`src/rtl/ucie_ctl_sb_arb_pkg.sv`:
```
// Shared state encoding, header field layout and credit width for the sideband TX arbiter.
// Header beat: decode in [4:0], source index in [7:5], even parity over [30:0] in bit 31.
package ucie_ctl_sb_arb_pkg;

    typedef enum logic [1:0] {
        IDLE,
        HDR,
        DATA
    } state_t;

    localparam int DEC_LSB     = 0;
    localparam int SRC_LSB     = 5;
    localparam int PAR_BIT     = 31;
    localparam int DEC_W       = 5;
    localparam int SRC_W       = 3;
    localparam int PAYLOAD_BIT = 4;
    localparam int CRD_W       = 4;

    function automatic logic [31:0] hdr_beat(input logic [DEC_W-1:0] dec,
                                             input logic [SRC_W-1:0] src);
        logic [31:0] beat;
        beat                   = '0;
        beat[DEC_LSB +: DEC_W] = dec;
        beat[SRC_LSB +: SRC_W] = src;
        beat[PAR_BIT]          = ^beat[PAR_BIT-1:0];
        return beat;
    endfunction

endpackage

```
`src/rtl/ucie_ctl_rr_arbiter.sv`:
```
// Round-robin one-hot grant: first asserted request at or after ptr_i, wrapping.
// Purely combinational; grant is all-zero when en_i is low or nothing is requested.
module ucie_ctl_rr_arbiter #(
    parameter int N  = 3,
    parameter int PW = 2
) (
    input  logic [N-1:0]  req_i,
    input  logic [PW-1:0] ptr_i,
    input  logic          en_i,
    output logic [N-1:0]  gnt_o
);

    logic found;

    always_comb begin
        gnt_o = '0;
        found = 1'b0;
        for (int j = 0; j < N; j++) begin
            for (int k = 0; k < N; k++) begin
                if (en_i && !found && req_i[k] && (k == ((int'(ptr_i) + j) % N))) begin
                    gnt_o[k] = 1'b1;
                    found    = 1'b1;
                end
            end
        end
    end

endmodule

```
`src/rtl/ucie_ctl_sb_arbiter.sv`:
```
// Credit-controlled arbiter sharing the RDI sideband TX channel; header at T+1, payload at T+2.
// Ready is combinational, offered only in IDLE or on a final beat with credit left; UCIE_SB_ARB_ERR_PRIO_EN gives requester 0 priority.
module ucie_ctl_sb_arbiter
    import ucie_ctl_sb_arb_pkg::*;
#(
    parameter int NREQ    = 3,
    parameter int NC      = 32,
    parameter int CRD_MAX = 4
) (
    input  logic              i_clk,
    input  logic              i_rst,
    input  logic [NREQ-1:0]   i_req_valid,
    input  logic [5*NREQ-1:0] i_req_decode,
    input  logic [32*NREQ-1:0] i_req_data,
    output logic [NREQ-1:0]   o_req_ready,
    output logic              o_cfg_vld,
    output logic [NC-1:0]     o_cfg,
    input  logic              i_cfg_crd,
    output logic              o_busy,
    output logic [CRD_W-1:0]  o_crd_cnt,
    output logic              o_crd_ovf_err
);

    localparam int PW = (NREQ > 1) ? $clog2(NREQ) : 1;

    state_t             state_q;
    logic [PW-1:0]      ptr_q, ptr_d;
    logic [DEC_W-1:0]   dec_q;
    logic [31:0]        dat_q;
    logic [CRD_W-1:0]   crd_q, crd_d;
    logic               ovf_q, ovf_d;
    logic [NC-1:0]      cfg_q;
    logic               cfg_vld_q;

    logic               last_beat;
    logic               can_grant;
    logic               accept;
    logic [NREQ-1:0]    rr_gnt;
    logic [NREQ-1:0]    gnt;
    logic [SRC_W-1:0]   gnt_idx;
    logic [DEC_W-1:0]   gnt_dec;
    logic [31:0]        gnt_dat;

    // A new grant may overlap the last beat of the current message for back-to-back issue.
    assign last_beat = ((state_q == HDR) && !dec_q[PAYLOAD_BIT]) || (state_q == DATA);
    assign can_grant = !i_rst && ((state_q == IDLE) || last_beat) && (crd_q != '0);

    ucie_ctl_rr_arbiter #(
        .N  (NREQ),
        .PW (PW)
    ) u_rr (
        .req_i (i_req_valid),
        .ptr_i (ptr_q),
        .en_i  (can_grant),
        .gnt_o (rr_gnt)
    );

    always_comb begin
`ifdef UCIE_SB_ARB_ERR_PRIO_EN
        if (can_grant && i_req_valid[0]) begin
            gnt = NREQ'(1);
        end else begin
            gnt = rr_gnt;
        end
`else
        gnt = rr_gnt;
`endif
    end

    assign accept      = |gnt;
    assign o_req_ready = gnt;

    always_comb begin
        gnt_idx = '0;
        gnt_dec = '0;
        gnt_dat = '0;
        for (int k = 0; k < NREQ; k++) begin
            if (gnt[k]) begin
                gnt_idx = SRC_W'(k);
                gnt_dec = i_req_decode[5*k +: 5];
                gnt_dat = i_req_data[32*k +: 32];
            end
        end
    end

    always_comb begin
        int nxt;
        nxt   = int'(gnt_idx) + 1;
        if (nxt >= NREQ) begin
            nxt = 0;
        end
        ptr_d = ptr_q;
        if (accept) begin
`ifdef UCIE_SB_ARB_ERR_PRIO_EN
            if (!gnt[0]) begin
                ptr_d = PW'(nxt);
            end
`else
            ptr_d = PW'(nxt);
`endif
        end
    end

    always_comb begin
        crd_d = crd_q;
        ovf_d = ovf_q;
        if (accept && !i_cfg_crd) begin
            crd_d = crd_q - CRD_W'(1);
        end else if (!accept && i_cfg_crd) begin
            if (crd_q == CRD_W'(CRD_MAX)) begin
                ovf_d = 1'b1;
            end else begin
                crd_d = crd_q + CRD_W'(1);
            end
        end
    end

    always_ff @(posedge i_clk) begin
        if (i_rst) begin
            state_q   <= IDLE;
            ptr_q     <= '0;
            dec_q     <= '0;
            dat_q     <= '0;
            crd_q     <= CRD_W'(CRD_MAX);
            ovf_q     <= 1'b0;
            cfg_q     <= '0;
            cfg_vld_q <= 1'b0;
        end else begin
            ptr_q <= ptr_d;
            crd_q <= crd_d;
            ovf_q <= ovf_d;
            if (accept) begin
                state_q   <= HDR;
                dec_q     <= gnt_dec;
                dat_q     <= gnt_dat;
                cfg_q     <= hdr_beat(gnt_dec, gnt_idx);
                cfg_vld_q <= 1'b1;
            end else if ((state_q == HDR) && dec_q[PAYLOAD_BIT]) begin
                state_q   <= DATA;
                cfg_q     <= dat_q;
                cfg_vld_q <= 1'b1;
            end else if (last_beat) begin
                state_q   <= IDLE;
                cfg_q     <= '0;
                cfg_vld_q <= 1'b0;
            end
        end
    end

    assign o_cfg_vld     = cfg_vld_q;
    assign o_cfg         = cfg_q;
    assign o_busy        = (state_q != IDLE);
    assign o_crd_cnt     = crd_q;
    assign o_crd_ovf_err = ovf_q;

endmodule

```
`config.mk`:
```
export PLATFORM = asap7
export DESIGN_NAME = ucie_ctl_sb_arbiter
export DESIGN_NICKNAME = d
export VERILOG_FILES = /design/src/rtl/ucie_ctl_sb_arb_pkg.sv /design/src/rtl/ucie_ctl_rr_arbiter.sv /design/src/rtl/ucie_ctl_sb_arbiter.sv
export SDC_FILE = /design/constraint.sdc
export NUM_CORES = 1
export LEC_CHECK = 0
export ABC_AREA = 1
export BUFFER_PORTS_ARGS = -buffer_cell BUFx2_ASAP7_75t_R
export CAP_MARGIN = 20
export CORE_MARGIN = 1.5
export CORE_UTILIZATION = 40
export CORNER = BC
export CTS_CLUSTER_DIAMETER = 30
export DETAILED_ROUTE_END_ITERATION = 12
export GPL_TIMING_DRIVEN = 0
export HOLD_SLACK_MARGIN = 6.0
export PLACE_DENSITY_LB_ADDON = 0.25
export SYNTH_ARGS = -nofsm -noshare
export SYNTH_HDL_FRONTEND = slang
export SYNTH_SLANG_ARGS = --single-unit
```
`constraint.sdc`:
```
# times in ps, capacitances in fF
create_clock -name i_clk -period 685 [get_ports i_clk]
set_input_delay 137 -clock i_clk [delete_from_list [all_inputs] [get_ports i_clk]]
set_output_delay 137 -clock i_clk [all_outputs]
set_load 2 [all_outputs]
```
# Word-level counts from Yosys, hierarchy flattened
# Index checks and enable logic that the tools add are counted.
[word_totals]
out_inout_bits = 42
register_bits = 79
ramBits = 0
mem_bits_ro = 0
inputBits = 117
memories = 0
latch_bits = 0
elab_cells = 127
[op_classes]
reduce_logical = 60
addsub = 5
order_cmp = 1
muxes = 37
bitwise = 1
n_shift = 0
eq_ne = 10
n_mul = 0
div_mod_pow = 3
[ops]
columns = ["operator", "count"]
rows = [
  ["$mux W32", 6],
  ["$eq A2 B32 Y1 const A", 3],
  ["$eq A3 B32 Y1 const A", 3],
  ["$logic_not A32 Y1", 3],
  ["$mod A32 B3 Y32 const B", 2],
  ["$logic_and A1 B1 Y1", 32],
  ["$mod A3 B3 Y32 const B", 1],
  ["$reduce_xor A31 Y1", 1],
  ["$mux W1", 21],
  ["$mux W5", 3],
  ["$logic_not A1 Y1", 12],
  ["$mux W4", 3],
  ["$mux W2", 3],
  ["$reduce_bool A2 Y1", 3],
  ["$add A3 B1 Y4 const B", 1],
  ["$add A4 B1 Y4 const B", 1],
  ["$eq A4 B3 Y1 const B", 1],
  ["$ge A4 B2 Y1 const B", 1],
  ["$reduce_bool A4 Y1", 1],
  ["$reduce_or A4 Y1", 1],
  ["$sub A4 B1 Y4 const B", 1],
  ["$add A2 B1 Y3 const B", 1],
  ["$add A2 B2 Y3 const B", 1],
  ["$mux W3", 1],
  ["other kinds (10)", 11],
]

# Logic depth before layout (Yosys ltp)
[logic_depth]
depth_word = 54
depth_mapped = 18
mapped_depth_nobuf = 17

# Hierarchy
# From an unflattened synthesis, not the netlist that was laid out.
[unflattened]
cells_unflattened = 514
area_unflattened_um2 = 61.396
[modules_own_cells]
columns = ["module", "n_inst", "cells_per_inst", "seq_area_each_um2", "area_per_inst_um2"]
rows = [
  ["ucie_ctl_sb_arbiter", 1, 484, 21.870, 58.335],
  ["ucie_ctl_rr_arbiter", 1, 30, 0.000, 3.062],
]

# Worst setup path after synthesis
# OpenSTA, ideal clock, no wires.
[synth_timing]
path_kind = "input -> output"
startpoint = "input port i_rst"
endpoint = "output port o_req_ready[1]"
n_path_buf = 3
slack_ps = 227.1
required_time_ps = 548.0
stages = 11
arrival_time_ps = 320.9
path_cell_list = "BUFx6f > AOI21x1 > NAND2x2 > AOI211x1 > NOR2x1 > NAND3x1 > NOR2x2 > NAND2x2 > NAND2x2 > BUFx2 > BUFx2"
[synth_via]
elab_chain_len = 41
word_cells_on_any_way = 43
cone_classes = "10 x mux; 33 x reduce/logical"
[synth_lines]
columns = ["item", "line", "text"]
rows = [
  ["start: declaration", "ucie_ctl_sb_arbiter.sv:11", "input logic i_rst,"],
  ["$logic_not A1 Y1 *", "ucie_ctl_sb_arbiter.sv:46", "assign can_grant = !i_rst && ((state_q == IDLE) || last_beat) && (crd_q != '0);"],
  ["$logic_and A1 B1 Y1 * (2 in a row)", "ucie_ctl_sb_arbiter.sv:46", ""],
  ["$logic_and A1 B1 Y1 (2 in a row)", "ucie_ctl_rr_arbiter.sv:20", "if (en_i && !found && req_i[k] && (k == ((int'(ptr_i) + j) % N))) begin"],
  ["$mux W1", "ucie_ctl_rr_arbiter.sv:20", ""],
  ["$logic_not A1 Y1", "ucie_ctl_rr_arbiter.sv:20", ""],
  ["$logic_and A1 B1 Y1 (3 in a row)", "ucie_ctl_rr_arbiter.sv:20", ""],
  ["$mux W1", "ucie_ctl_rr_arbiter.sv:20", ""],
  ["$logic_not A1 Y1", "ucie_ctl_rr_arbiter.sv:20", ""],
  ["[... 15 more ...]", "-", ""],
  ["$logic_and A1 B1 Y1 (3 in a row)", "ucie_ctl_rr_arbiter.sv:20", ""],
  ["$mux W1", "ucie_ctl_rr_arbiter.sv:20", ""],
  ["$logic_not A1 Y1", "ucie_ctl_rr_arbiter.sv:20", ""],
  ["$logic_and A1 B1 Y1 (3 in a row)", "ucie_ctl_rr_arbiter.sv:20", ""],
  ["$mux W1", "ucie_ctl_rr_arbiter.sv:20", ""],
  ["$logic_not A1 Y1", "ucie_ctl_rr_arbiter.sv:20", ""],
  ["$logic_and A1 B1 Y1 (3 in a row)", "ucie_ctl_rr_arbiter.sv:20", ""],
  ["$mux W1 *", "ucie_ctl_rr_arbiter.sv:20", ""],
  ["end: declaration", "ucie_ctl_sb_arbiter.sv:15", "output logic [NREQ-1:0] o_req_ready,"],
]
# Every way passes the cells marked *; elsewhere a longest branch is shown, timed or not.

# Final worst setup path
# Ends and elaborated chain as after synthesis.

==> run metrics <==
fmax 1.99 GHz; CTS H-Tree Depth 3; top-area cell type share of the netlist area 35.7%; ranking of synthesized cells by area DFFHQNx1, NOR2x1, OA21x2; height of the die 15.4 um; CTS hold repair buffers 0; sequential power share 30.6%; Comb pwr share 54.8%; Filler Cells Inserted 825; post-DR vias/cell 6.44; Synth Cell Area 61.2 sq um; Critical Path Source Type input port; CP Capture Type output pin; RSZ-0062 raised after global routing false; Overflow after GRT 0; Placed Area 75.3 sq um; post-CTS setup buffer count 0; P&R area growth vs syn 26.6%; status completed; TritonCTS clock tree built; DPL Wire Length 1250 um; Yosys reg bits 75; global-route wire length before repair 2390 um; CTS Buf Count 9; share of post-route cells with drive strength above 1 48.4%; DR iter-0 viols 116; Psw 392 uW; Hold Slack 40.6 ps; routability cong. 0.538; setup TNS 0 ps; CTS Sinks 75; CORE AREA 150 sq um; biggest area consumer among synthesized cells DFFHQNx1; worst setup margin 183 ps; syn_nets 608; design area 77.6 sq um; critical path arrival 365 ps; root buffer cell BUFx4; worst path required time 548 ps; maxcap violations 0; Mean Syn Cell Area 0.125 sq um; DRC Markers 0; post-synth cell types 33; Final setup viols 0; final wirelength 1560 um; WL per Instance 2.07 um; vias 4852; Final nets 776; fin crit period 502 ps; Switching Fraction 40.8%; IO Port Bufs 157; worst min path class flop to flop; Worst Setup EP o_req_ready[1]; Final Skew 2.72 ps; kind of critical path input port to output pin; Storage cell area 21.9 sq um; DRT Pass-1 Iters 3; internal power 569 uW; Tcrit/Tclk final 73.4%; Clock power frac 14.7%; Starting Density 40.9%; fin. max-slew vios 0; Clk Latency, worst-skew pair 47 ps; Die X 15.4 um; num rows 45; slew margin rel. 83.9%; r2r setup slk 348 ps; ANT cells 0; die footprint 236 sq um; CP Launch Point i_rst; worst-case clock buffer depth 2; antenna-violating nets left 0; largest net degree at the start of global routing 13; FF-to-FF path depth 15; Resize count post-CTS 0; Final Hold Fails 0; Ports 159; pre-CTS setup slack 183 ps; Pwr Density 12400 mW/mm^2; synth warn 1; Mapped Cells 490; Static Leak 46.0 nW; vias in the first global route 4935; crit-path max FO 10; Slew @ Worst Pin 51.6 ps; reg2reg end o_crd_cnt[2]$_SDFFE_PP1P_; register area share after synthesis 35.7%; reg-to-reg startpoint o_crd_cnt[3]$_SDFFE_PP0P_; VDD IR max 2.41 mV; Worst-path clk slew 18 ps; area occupied by multi-input gates 33.9 sq um; total global-route track usage 8.13%
==> routing by layer <==
layer	vias to the layer above	wire length [um]	GRT usage (%)
M1	1967	-	-
M2	2507	593	17.1
M3	285	713	15.7
M4	93	153	3.33
M5	0	94	3.62
M6	0	0	0
M7	-	0	0
==> flip-flops by register name, indices dropped and copies added (netlist names) <==
signal / count
dat_q: 32
o_cfg: 32
o_crd_cnt: 4
ptr_q: 2
state_q: 2
dec_q: 1
o_cfg_vld: 1
o_crd_ovf_err: 1
==> synth_stat cells <==
| master | n |
|---|---|
| NOR3x1 | 3 |
| AOI22x1 | 1 |
| AO22x1 | 2 |
| OA21x2 | 46 |
| BUFx6f | 1 |
| AO21x1 | 10 |
| AND2x2 | 36 |
| BUFx2 | 24 |
| FAx1 | 1 |
| AOI21x1 | 16 |
| AOI211x1 | 1 |
| NAND2x1 | 20 |
| NAND3x1 | 5 |
| NOR2x1 | 80 |
| DFFHQNx1 | 75 |
| AO221x1 | 32 |
| OR5x1 | 1 |
| NAND2x2 | 5 |
| INVx2 | 3 |
| OAI21x1 | 11 |
| AND3x1 | 5 |
| NOR2x2 | 3 |
| INVx1 | 74 |
| OA211x2 | 1 |
| BUFx3 | 2 |
| AND4x1 | 1 |
| AO32x1 | 1 |
| XNOR2x2 | 1 |
| OAI22x1 | 1 |
| OA22x2 | 23 |
| OR2x2 | 1 |
| XOR2x2 | 2 |
| AOI221x1 | 2 |
==> worst max-delay path, stage by stage <==
cell      delay [ps]
BUFx6f            12
AOI21x1           24
NAND2x2           18
AOI211x1          22
NOR2x1            18
NAND3x1           17
NOR2x2            13
NAND2x2           11
NAND2x2            9
BUFx2             26
BUFx2             30
BUFx2             21
==> power by group through the flow <==
| stage | registers, mW | logic (mW) | clock network, mW |
|---|---|---|---|
| 2_1_floorplan | 0.297 | 0.440 | 0 |
| 3_3_place_gp | 0.301 | 0.524 | 0 |
| 3_5_place_dp | 0.301 | 0.528 | 0 |
| 4_1_cts | 0.294 | 0.530 | 0.142 |
| 5_1_grt | 0.297 | 0.554 | 0.148 |
| 6_report | 0.294 | 0.527 | 0.141 |
==> worst min path at each step <==
stage | start | cells past startpoint | endpoint | slack, ps
detailed placement | dec_q[4]$_SDFFE_PP0P_ | 1 | dec_q[4]$_SDFFE_PP0P_ | 40
finish | dec_q[4]$_SDFFE_PP0P_ | 1 | dec_q[4]$_SDFFE_PP0P_ | 41
floorplan | dec_q[4]$_SDFFE_PP0P_ | 1 | dec_q[4]$_SDFFE_PP0P_ | 39
global route | dec_q[4]$_SDFFE_PP0P_ | 1 | dec_q[4]$_SDFFE_PP0P_ | 41
global placement | dec_q[4]$_SDFFE_PP0P_ | 1 | dec_q[4]$_SDFFE_PP0P_ | 40
CTS | dec_q[4]$_SDFFE_PP0P_ | 1 | dec_q[4]$_SDFFE_PP0P_ | 41
==> logic make-up after synthesis <==
family,Yosys count,share of synthesized area (%)
flops,75,35.7
xor+xnor,3,0.786
buf+inv,104,8.95
simple gates,160,24.6
compound gates,147,29.6
fa+ha+maj,1,0.333
==> cell usage in the layout, fill, tap and decap left out, drive strengths merged, types with 3 or more instances in the layout <==
cell,instances
OA21,46
AOI21,16
OAI21,11
AND2,36
NAND3,5
NOR2,83
NOR3,3
OA22,23
AO21,10
BUF,199
NAND2,25
AND3,5
DFFHQN,75
AO221,32
INV,78
==> final cells by class <==
class	count	share of cell area, %
buffer	27	2.67
clock buffer	15	2.80
clock inverter	1	0.0940
inverter	77	4.40
multi-input combinational	311	43.7
sequential	75	28.2
tap	90	3.38
timing repair buffer	157	14.8
==> stage by stage <==
stage / power (mW) / cells / util (%)
6_report: 0.962 / 753 / 51.8
5_1_grt: 0.999 / 753 / 51.8
4_1_cts: 0.967 / 753 / 51.8
3_5_place_dp: 0.829 / 737 / 50.3
3_3_place_gp: 0.825 / 737 / 50.3
2_1_floorplan: 0.737 / 490 / -
Power figures use the tool's default switching activity.
